## src/rtl/mux_scan_ctrl_if.sv

```systemverilog
// Output sample stream of mux_scan_ctrl.
// The stream carries a captured mux word together with its channel number.
// Transfers use a valid/ready handshake.
interface mux_scan_ctrl_if #(
  parameter int WIDTH = 6
);
  logic             out_valid;
  logic             out_ready;
  logic [WIDTH-1:0] out_data;
  logic [2:0]       out_chan;

  modport master (
    output out_valid,
    output out_data,
    output out_chan,
    input  out_ready
  );

  modport slave (
    input  out_valid,
    input  out_data,
    input  out_chan,
    output out_ready
  );
endinterface

```

## src/rtl/mux_scan_ctrl.sv

```systemverilog
// mux_scan_ctrl: drives the select of an attached 8:1 mux and walks the
// channels enabled in a latched mask, in ascending order. For each channel it
// allows one settle cycle, captures the mux output, and offers it with its
// channel number on a valid/ready stream. A start with an empty mask only
// produces a done pulse.
// Optional feature macro MUX_SCAN_CONTINUOUS_EN: a start presented on the final
// handshake of a scan chains straight into the next scan without passing
// through IDLE.
module mux_scan_ctrl #(
  parameter int WIDTH = 6
) (
  input  logic             clk,
  input  logic             rst_n,
  input  logic             start,
  input  logic [7:0]       chan_mask,
  output logic [2:0]       sel,
  input  logic [WIDTH-1:0] mux_y,
  mux_scan_ctrl_if.master  out_if,
  output logic             busy,
  output logic             done
);

  typedef enum logic [1:0] {
    IDLE   = 2'd0,
    SETTLE = 2'd1,
    HOLD   = 2'd2
  } state_t;

  state_t           state_q, state_d;
  logic [2:0]       sel_q, sel_d;
  logic [7:0]       mask_q, mask_d;
  logic             valid_q, valid_d;
  logic [WIDTH-1:0] data_q, data_d;
  logic [2:0]       chan_q, chan_d;
  logic             done_q, done_d;

  logic [7:0]       above_mask;
  logic             has_next;
  logic [2:0]       next_chan;

  // Index of the lowest set bit; returns 0 for an empty vector.
  function automatic logic [2:0] lowest_set(input logic [7:0] m);
    logic [2:0] idx;
    idx = 3'd0;
    for (int i = 7; i >= 0; i--) begin
      if (m[i]) idx = 3'(i);
    end
    return idx;
  endfunction

  // Search only the latched channels strictly above the current select.
  // There is no wrap back to lower channels.
  always_comb begin
    above_mask = mask_q & ~((8'h02 << sel_q) - 8'h01);
    has_next   = |above_mask;
    next_chan  = lowest_set(above_mask);
  end

  // Next-state logic and next values for all registered outputs.
  always_comb begin
    state_d = state_q;
    sel_d   = sel_q;
    mask_d  = mask_q;
    valid_d = valid_q;
    data_d  = data_q;
    chan_d  = chan_q;
    done_d  = 1'b0;

    case (state_q)
      IDLE: begin
        if (start) begin
          if (chan_mask != 8'h00) begin
            mask_d  = chan_mask;
            sel_d   = lowest_set(chan_mask);
            state_d = SETTLE;
          end else begin
            done_d = 1'b1;
          end
        end
      end

      SETTLE: begin
        data_d  = mux_y;
        chan_d  = sel_q;
        valid_d = 1'b1;
        state_d = HOLD;
      end

      HOLD: begin
        if (valid_q && out_if.out_ready) begin
          valid_d = 1'b0;
          if (has_next) begin
            sel_d   = next_chan;
            state_d = SETTLE;
          end else begin
            done_d  = 1'b1;
            state_d = IDLE;
`ifdef MUX_SCAN_CONTINUOUS_EN
            if (start && (chan_mask != 8'h00)) begin
              mask_d  = chan_mask;
              sel_d   = lowest_set(chan_mask);
              state_d = SETTLE;
            end
`endif
          end
        end
      end

      default: begin
        state_d = IDLE;
      end
    endcase
  end

  // State register; reset returns the controller to IDLE at once.
  always_ff @(posedge clk or negedge rst_n) begin
    if (!rst_n) begin
      state_q <= IDLE;
    end else begin
      state_q <= state_d;
    end
  end

  // Datapath registers. Reset discards any pending sample without a done.
  always_ff @(posedge clk or negedge rst_n) begin
    if (!rst_n) begin
      sel_q   <= 3'd0;
      mask_q  <= 8'h00;
      valid_q <= 1'b0;
      data_q  <= '0;
      chan_q  <= 3'd0;
      done_q  <= 1'b0;
    end else begin
      sel_q   <= sel_d;
      mask_q  <= mask_d;
      valid_q <= valid_d;
      data_q  <= data_d;
      chan_q  <= chan_d;
      done_q  <= done_d;
    end
  end

  assign sel              = sel_q;
  assign busy             = (state_q != IDLE);
  assign done             = done_q;
  assign out_if.out_valid = valid_q;
  assign out_if.out_data  = data_q;
  assign out_if.out_chan  = chan_q;

endmodule
```

## src/flat_wrapper.sv

```systemverilog
// flat-port wrapper written by rule: the top's interface ports become plain ports
module mux_scan_ctrl_flat 
#(
  parameter int WIDTH = 6
)
  (clk, rst_n, start, chan_mask, sel, mux_y, busy, done, out_if_out_valid, out_if_out_data, out_if_out_chan, out_if_out_ready);
  mux_scan_ctrl_if #(.WIDTH(WIDTH)) out_if_i ();
  input  logic clk;
  input  logic rst_n;
  input  logic start;
  input  logic [7:0] chan_mask;
  output logic [2:0] sel;
  input  logic [WIDTH-1:0] mux_y;
  output logic busy;
  output logic done;
  output wire logic [$bits(out_if_i.out_valid)-1:0] out_if_out_valid;
  output wire logic [$bits(out_if_i.out_data)-1:0] out_if_out_data;
  output wire logic [$bits(out_if_i.out_chan)-1:0] out_if_out_chan;
  input wire logic [$bits(out_if_i.out_ready)-1:0] out_if_out_ready;
  assign out_if_out_valid = out_if_i.out_valid;
  assign out_if_out_data = out_if_i.out_data;
  assign out_if_out_chan = out_if_i.out_chan;
  assign out_if_i.out_ready = out_if_out_ready;
  mux_scan_ctrl #(.WIDTH(WIDTH)) u_core (.clk(clk), .rst_n(rst_n), .start(start), .chan_mask(chan_mask), .sel(sel), .mux_y(mux_y), .out_if(out_if_i), .busy(busy), .done(done));
endmodule
```

## config.mk

```make
export PLATFORM = asap7
export DESIGN_NAME = mux_scan_ctrl_flat
export DESIGN_NICKNAME = d
export VERILOG_FILES = /design/src/rtl/mux_scan_ctrl_if.sv /design/src/rtl/mux_scan_ctrl.sv /design/src/flat_wrapper.sv
export SDC_FILE = /design/constraint.sdc
export NUM_CORES = 1
export LEC_CHECK = 0
export BUFFER_PORTS_ARGS = -buffer_cell BUFx2_ASAP7_75t_R
export CORE_MARGIN = 2
export CORE_UTILIZATION = 50
export CORNER = WC
export DETAILED_ROUTE_END_ITERATION = 12
export PLACE_DENSITY = 0.85
export SLEW_MARGIN = 20
export SYNTH_ARGS = -nofsm -noshare
export SYNTH_HDL_FRONTEND = slang
export SYNTH_SLANG_ARGS = --single-unit
export TNS_END_PERCENT = 50
```

## constraint.sdc

```tcl
# times in ps, capacitances in fF
create_clock -name clk -period 474 [get_ports clk]
set_clock_uncertainty 15 [all_clocks]
set_input_delay 71.1 -clock clk [delete_from_list [all_inputs] [get_ports clk]]
set_output_delay 71.1 -clock clk [all_outputs]
set_load 5 [all_outputs]
```

==> impl_metrics.csv, run 1 <==
group,metric,value,unit
pwr,fin_total_pwr,0.283,mW
floorplanning,die_h,10.2,µm
floorplanning,start_util,53.1,%
synth,synth_area_leaders,"DFFASRHQNx1 45%, NAND2x1 6.3%, INVx1 6.1%",
routing,ant_nets,0,
placed_design,dp_hpwl,349,µm
finish,nets,226,
global_routing,track_usage,5.02,%
timing,period_share,91.6,%
synth,synth_area,19.4,µm²
clock_network,cts_max_level,1,
clock_network,clock_latency,73,ps
synth,synth-main-ff-cell,"DFFASRHQNx1",
clock_network,cts_tree,"built",
clock_network,cts_root_buf,"BUFx2",
synth,ys_types,26,
synth,post-synth-top-count-cell,"INVx1",
run,max-cap-violations,0,
global_routing,grt_pass1_wl,668,µm
timing,final_hold_viol_count,0,
timing,period_needed,434,ps
global_routing,first_global_vias,1429,
setup_path,start_kind,"register",
routing,drc,0,
setup_path,cp-end-kind,"register",
min_path,whs_path_depth,2,
pwr,power.density,11700,nW/µm²
timing,slew-limit-headroom,52.6,%
setup_path,rr_worst_depth,6,
routing,drt_wl_total,420,µm
timing,slew_viol_final,0,
synth,synth_simple_gate_area_share,20.5,%
placed_design,placed_cell_area,23.9,µm²
synth,synthArstFlopShare,100,%
floorplanning,dieArea,105,µm²
routing,wl_m4,45,µm
synth,ys_top_cells_by_count,"27 x INVx1, 23 x DFFASRHQNx1, 14 x NAND2x1, 13 x AO21x1, 9 x OA21x2",
timing,finalSetupViolCount,0,
synth,synth_fa_ha_area_share,0,%
finish,final_util,66.3,%
routing,drtIter0Drc,68,
routing,dr_wl_m3,196,µm
setup_path,crit_slowest_cell,"DFFASRHQNx1",
setup_path,worst-setup-path-type,"register to register",
floorplanning,rows,22,
floorplanning,die_w,10.2,µm
timing,fmax,2300,MHz
synth,yosys_warnings,1,
routing,wl_per_cell,1.67,µm
finish,area_delta_synth_final,25.0,%
clock_network,cts_made_buffers,3,
outcome,status,"completed",
routing,dr.pass1.iters,4,
synth,synth_compound_area_share,24.8,%
pwr,leakagePower,206,nW
floorplanning,ios,33,
global_routing,grt-ovfl-total,0,
synth,yosysSeqAreaShare,44.9,%
timing,setup-tns-final,0,ps
routing,drt-vias-per-instance,6.14,
finish,diodes,0,
clock_network,clkTransAtPathRegs,59,ps
pwr,irDropWorstVdd,2860,µV
clock_network,clockBufferDepth,2,
setup_path,arrival,468,ps
setup_path,path_max_fanout,6,
clock_network,clock-sinks,23,
synth,avgSynthCellArea,0.131,µm²
setup_path,slowest_delay,114,ps
global_routing,grt_max_degree,24,
setup_path,cp.required,508,ps
finish,final_area,24.3,µm²
routing,drt-m2-wl,168,µm
finish,nFillCells,205,
min_path,hp-class,"input port to register",
routing,vias,1540,
synth,synth_top_area_share,44.9,%
synth,synthCells,148,
floorplanning,coreArea,36.6,µm²
synth,yosysTopAreaCell,"DFFASRHQNx1",
finish,finalNonFillerCells,251,
setup_path,timing.critical_path.cells,"BUFx2 -> AO21x1 -> AO221x1 -> OAI22x1 -> AND2x2 -> AO21x2",
placed_design,place_inst,246,
synth,synth_xor_area_share,0,%
placed_design,place_congestion,0.558,
clock_network,ctsResizeCount,0,
clock_network,cts_setup_buffers,0,
synth,synth_seq_cells,23,
synth,synth_comb_area_leader,"compound AO/OA/AOI/OAI gates",
placed_design,io_buffers,32,
timing,rsz0062_at_grt,"false",
timing,max_slew.worst_pin.slew,152,ps
finish,drive_above_1_share,31.9,%
==> worst max-delay path, delay by kind of cell (launching register included) <==
family / cells / cell delay (ps)
compound gates: 4 / 178
flops: 1 / 114
buf+inv: 1 / 53
simple gates: 1 / 49
==> layout by cell type (no fill, tap or decap) <==
cell type / count
DFFASRHQNx1: 23
OA211x2: 2
OR2x2: 2
NAND2x1: 14
OA21x2: 9
AND3x1: 8
TIEHIx1: 23
NOR2x1: 5
OR4x1: 3
AO21x2: 1
INVx1: 27
INVx2: 1
OAI22x1: 2
AO221x1: 2
BUFx2: 43
OR3x1: 7
AND2x2: 6
AO33x2: 1
AOI21x1: 2
AO32x1: 5
AO21x1: 13
OAI21x1: 3
INVx4: 1
AO22x1: 4
==> kinds of logic after synthesis <==
group / count (synthesis)
AO/OA/AOI/OAI: 44
AND/OR/NAND/NOR: 45
other: 1
buffers and inverters: 35
flip-flops: 23
==> flip-flops by register name (all words and copies together) (netlist names) <==
name,cells
u_core.done,1
u_core.mask_q,7
u_core.out_if.out_chan,3
u_core.out_if.out_data,6
u_core.out_if.out_valid,1
u_core.sel,3
u_core.state_q,2
==> metal layers <==
layer / GRT usage, % / part of all wire, % / up-vias
M7: 0 / 0 / -
M6: 0 / 0 / 0
M5: 1.43 / 2.6 / 0
M4: 2.11 / 11 / 13
M3: 10.1 / 47 / 108
M2: 10.8 / 40 / 827
M1: - / - / 592
==> final cells by class <==
type,instances,area (µm²),share of cell area [%]
clock buffer,4,0.292,1.20
inverter,29,1.33,5.47
multi-input combinational,89,8.79,36.2
sequential,23,8.72,35.9
tap,44,1.28,5.29
tie,23,1.01,4.15
timing repair buffer,39,2.84,11.7
==> where the power goes <==
part | switching [mW] | internal, mW | total (mW)
clock network | 0.0132 | 0.00670 | 0.0199
registers | 0.0176 | 0.0761 | 0.0937
logic | 0.0961 | 0.0734 | 0.170
==> timing repair <==
action / CTS / global route
hold endpoints to repair: 23 / 0
hold buffers: 1 / 0
setup endpoints to repair: 0 / 0
==> worst paths after layout <==
check	slack (ps)	from	to
max	40	u_core.sel[2]	u_core.sel[0]
min in group asynchronous	18	rst_n	u_core.out_if.out_data[3]
min reg2reg	69	u_core.out_if.out_valid	u_core.out_if.out_valid
min	11	chan_mask[3]	u_core.mask_q[3]
max in group asynchronous	383	rst_n	u_core.done
max reg2reg	40	u_core.sel[2]	u_core.sel[0]
==> metrics by stage <==
step	worst slack (ps)	hold slack [ps]
after global routing	29.7	3.69
after detailed placement	49.8	72.3
after floorplan	55.3	27.9
final	39.8	10.9
after global placement	56.4	69.9
after CTS	39.2	8.92
Power figures use the tool's default switching activity.
==> inputs of run 2 (changes only) <==
- clock period: 474 -> 530 ps (I/O delays scaled with it)
==> impl_metrics.csv, run 2 (synthesized netlist as in run 1, its figures left out) <==
group,metric,value,unit
setup_path,start_kind,"register",
routing,vias,1501,
global_routing,track_usage,4.85,%
routing,dr.pass1.iters,3,
timing,final_hold_viol_count,0,
global_routing,grt_max_degree,24,
finish,diodes,0,
finish,final_area,24.1,µm²
setup_path,reg2reg_slack,71,ps
clock_network,clock_latency,73,ps
run,max-cap-violations,0,
global_routing,grt-ovfl-total,0,
setup_path,cp-end-kind,"register",
timing,slew_viol_final,0,
setup_path,arrival,499,ps
timing,whs,1.62,ps
setup_path,rr_worst_depth,6,
clock_network,cts_root_buf,"BUFx2",
pwr,power.density,10600,nW/µm²
min_path,hp-class,"input port to async pin",
placed_design,place_inst,243,
finish,drive_above_1_share,30.5,%
floorplanning,coreArea,36.6,µm²
timing,setup-tns-final,0,ps
finish,largest-register,"u_core.mask_q",
clock_network,clock-sinks,23,
setup_path,timing.critical_path.cells,"OR2x2 -> AO21x1 -> AO221x1 -> OAI22x1 -> AND2x2 -> AO21x2",
setup_path,r2r_start,"u_core.sel[1]",
finish,nets,222,
clock_network,cts_tree,"built",
setup_path,worst-setup-path-type,"register to register",
routing,dr_wl_m3,177,µm
routing,wl_per_cell,1.61,µm
timing,slew-limit-headroom,52.4,%
floorplanning,start_util,53.1,%
clock_network,cts_made_buffers,3,
timing,rsz0062_at_grt,"false",
floorplanning,rows,22,
timing,period_share,86.6,%
setup_path,crit_slowest_cell,"DFFASRHQNx1",
floorplanning,dieArea,105,µm²
floorplanning,ios,33,
finish,area_delta_synth_final,24.2,%
routing,drc,0,
clock_network,clkTransAtPathRegs,61,ps
outcome,status,"completed",
placed_design,dp_hpwl,330,µm
placed_design,io_buffers,32,
finish,largest_reg_flops,7,
routing,drt_wl_total,398,µm
placed_design,place_congestion,0.527,
floorplanning,die_h,10.2,µm
timing,fmax,2180,MHz
setup_path,r2r-end,"u_core.sel[0]",
timing,max_slew.worst_pin.slew,152,ps
routing,drtIter0Drc,45,
routing,drt-m2-wl,154,µm
pwr,leakagePower,205,nW
setup_path,path_max_fanout,9,
finish,finalNonFillerCells,247,
floorplanning,die_w,10.2,µm
placed_design,placed_cell_area,23.7,µm²
clock_network,ctsResizeCount,0,
pwr,irDropWorstVdd,2670,µV
routing,wl_m4,53,µm
clock_network,cts_max_level,1,
setup_path,cp.required,570,ps
timing,finalSetupViolCount,0,
setup_path,slowest_delay,147,ps
global_routing,grt_pass1_wl,650,µm
clock_network,cts_setup_buffers,0,
finish,final_cell_mix,"38 x BUFx2, 27 x INVx1, 23 x DFFASRHQNx1, 23 x TIEHIx1, 14 x NAND2x1",
clock_network,clockBufferDepth,2,
clock_network,cts_hold_buf,0,
routing,drt-vias-per-instance,6.08,
routing,ant_nets,0,
finish,layout_commonest_cell,"BUFx2",
timing,period_needed,459,ps
global_routing,first_global_vias,1353,
==> run 2: cell types whose count changed in the layout (fill, tap and decap cells not counted), sizes merged <==
cell  previous run  this run
BUF             43        39
==> run 2: layout make-up <==
type,instances,area [µm²]
clock buffer,4,0.423
fill,191,12.5
inverter,29,1.33
multi-input combinational,89,8.79
sequential,23,8.72
tap,44,1.28
tie,23,1.01
timing repair buffer,35,2.55
==> run 2: stage by stage <==
stage / worst slack (ps) / power (mW) / util [%]
floorplan: 111 / 0.207 / -
global placement: 88.8 / 0.231 / 64.8
detailed placement: 80.5 / 0.233 / 64.8
CTS: 73.8 / 0.255 / 65.9
global route: 62.7 / 0.265 / 65.9
finish: 71.2 / 0.255 / 65.9
==> run 2: worst max-delay path, delay by kind of cell, from the launching register on <==
family / cells / cell delay [ps]
AO/OA/AOI/OAI: 4 / 171
AND/OR/NAND/NOR: 2 / 106
flip-flops: 1 / 147
==> run 2: worst max-delay path by stage <==
stage,start,to,cells after the start
final,u_core.sel[1],u_core.sel[0],6
after global placement,u_core.sel[1],u_core.sel[0],6
after detailed placement,u_core.sel[1],u_core.sel[0],6
after floorplan,u_core.sel[1],u_core.sel[0],7
after CTS,u_core.sel[1],u_core.sel[0],6
after global routing,u_core.sel[1],u_core.sel[0],6
==> run 2: routing by layer <==
metal | up-vias | GRT usage [%] | share of wire (%)
M4 | 11 | 1.87 | 13
M3 | 116 | 8.72 | 44
M2 | 790 | 11.4 | 39
M6 | 0 | 0 | 0
M1 | 584 | - | -
M7 | - | 0 | 0
M5 | 0 | 1.84 | 3.0
==> run 2: power breakdown <==
part           switching, mW  total (mW)  internal, mW
Clock                 0.0117      0.0224        0.0108
Sequential            0.0177      0.0859        0.0681
Combinational         0.0828       0.147        0.0636
Total                  0.112       0.255         0.142
==> inputs of run 3 (changes only) <==
- CELL_PAD_IN_SITES_DETAIL_PLACEMENT: unset -> 0
- CELL_PAD_IN_SITES_GLOBAL_PLACEMENT: unset -> 1
- CORE_UTILIZATION: 50 -> 45
- GPL_TIMING_DRIVEN: unset -> 0
- PLACE_DENSITY: 0.85 -> 0.95
==> impl_metrics.csv, run 3 (synthesized netlist as in run 1, its figures left out) <==
group,metric,value,unit
timing,slew_viol_final,0,
global_routing,grt_pass1_wl,662,µm
routing,drt_wl_total,414,µm
min_path,hp-class,"input port to async pin",
finish,largest_reg_flops,7,
floorplanning,dieArea,112,µm²
routing,drtIter0Drc,22,
finish,diodes,0,
routing,vias,1489,
placed_design,io_buffers,32,
timing,period_needed,446,ps
clock_network,cts_tree,"built",
routing,ant_nets,0,
global_routing,grt.busiest_layer,"M2",
routing,drt-vias-per-instance,5.91,
floorplanning,ios,33,
floorplanning,die_w,10.6,µm
finish,final_cell_mix,"40 x BUFx2, 27 x INVx1, 23 x DFFASRHQNx1, 23 x TIEHIx1, 14 x NAND2x1",
setup_path,worst-setup-path-type,"register to register",
placed_design,dp_hpwl,335,µm
setup_path,start_kind,"register",
setup_path,cp.required,569,ps
timing,setup-tns-final,0,ps
run,max-cap-violations,0,
floorplanning,rows,23,
timing,final_hold_viol_count,0,
placed_design,placed_cell_area,24.0,µm²
clock_network,clock-sinks,23,
setup_path,path_max_fanout,9,
clock_network,cts_root_buf,"BUFx2",
finish,area_delta_synth_final,25.4,%
finish,nFillCells,221,
timing,max_slew.worst_pin.slew,158,ps
routing,drc,0,
pwr,fin_total_pwr,0.254,mW
floorplanning,start_util,48.2,%
pwr,leakagePower,208,nW
timing,fmax,2240,MHz
placed_design,place_congestion,0.514,
global_routing,use_m2,9.59,%
global_routing,grt_max_degree,24,
clock_network,cts_made_buffers,3,
global_routing,m4_usage,1.67,%
pwr,power.density,10400,nW/µm²
timing,rsz0062_at_grt,"false",
floorplanning,die_h,10.6,µm
finish,drive_above_1_share,31.6,%
global_routing,grt-ovfl-total,0,
clock_network,cts_max_level,1,
clock_network,clockBufferDepth,2,
finish,layout_commonest_cell,"BUFx2",
setup_path,cp-end-kind,"register",
outcome,status,"completed",
setup_path,rr_worst_depth,7,
finish,largest-register,"u_core.mask_q",
floorplanning,coreArea,40.2,µm²
timing,period_share,84.1,%
global_routing,use_m3,9.45,%
routing,dr.pass1.iters,3,
clock_network,cts_setup_buffers,0,
clock_network,ctsResizeCount,0,
clock_network,clock_latency,72,ps
routing,wl_per_cell,1.64,µm
finish,final_area,24.3,µm²
clock_network,clkTransAtPathRegs,60,ps
clock_network,cts_hold_buf,0,
setup_path,arrival,484,ps
timing,slew-limit-headroom,50.6,%
timing,finalSetupViolCount,0,
global_routing,first_global_vias,1421,
finish,nets,225,
global_routing,track_usage,4.53,%
pwr,irDropWorstVdd,2850,µV
==> run 3: cell types whose count changed in the layout (fill, tap and decap cells not counted), sizes merged <==
cell	before	now
BUF	39	42
==> run 3: final cells by class <==
cell class,count,area (µm²),share of cell area (%)
well taps,46,1.34,5.51
inverters,29,1.33,5.45
flip-flops and latches,23,8.72,35.8
repair buffers,32,2.33,9.59
tie cells,23,1.01,4.13
plain buffers,6,0.525,2.16
clock buffers,4,0.292,1.20
multi-input cells,89,8.79,36.1
==> run 3: critical path, cell delays in order, from the launching register on <==
cell         delay (ps)
DFFASRHQNx1         106
BUFx6f               41
OR2x2                41
AO21x1               40
AO221x1              50
OAI22x1              58
AND2x2               50
AO21x2               24
==> run 3: worst paths after layout <==
check                                   startpoint                        end  slack (ps)
min in group clk                      chan_mask[3]           u_core.mask_q[3]          19
min                                          rst_n  u_core.out_if.out_data[3]           5
min reg2reg                u_core.out_if.out_valid    u_core.out_if.out_valid          69
max in group asynchronous                    rst_n           u_core.mask_q[6]         450
max                                  u_core.sel[1]              u_core.sel[0]          84
max reg2reg                          u_core.sel[1]              u_core.sel[0]          84
==> run 3: power by group <==
group / switching, mW / total [mW] / leakage [nW] / internal, mW
clock: 0.0115 / 0.0175 / 3.77 / 0.00600
combinational: 0.0880 / 0.155 / 149 / 0.0666
sequential: 0.0135 / 0.0816 / 55.6 / 0.0681
==> run 3: per-layer routing <==
layer | wire (µm) | up-vias | part of all wire, %
M3 | 197 | 96 | 48
M5 | 11 | 0 | 2.7
M6 | 0 | 0 | 0
M7 | 0 | - | 0
M1 | - | 590 | -
M4 | 44 | 17 | 11
M2 | 161 | 786 | 39
==> run 3: per-stage QoR <==
stage | worst slack [ps] | hold slack (ps) | cells | utilization [%]
4_1_cts | 86.5 | 5.55 | 252 | 60.5
5_1_grt | 77.1 | 5.47 | 252 | 60.5
3_5_place_dp | 91.3 | 71.4 | 248 | 59.7
2_1_floorplan | 111 | 36.3 | 170 | -
6_report | 84.5 | 5.21 | 252 | 60.5
3_3_place_gp | 97.4 | 69.9 | 248 | 59.7
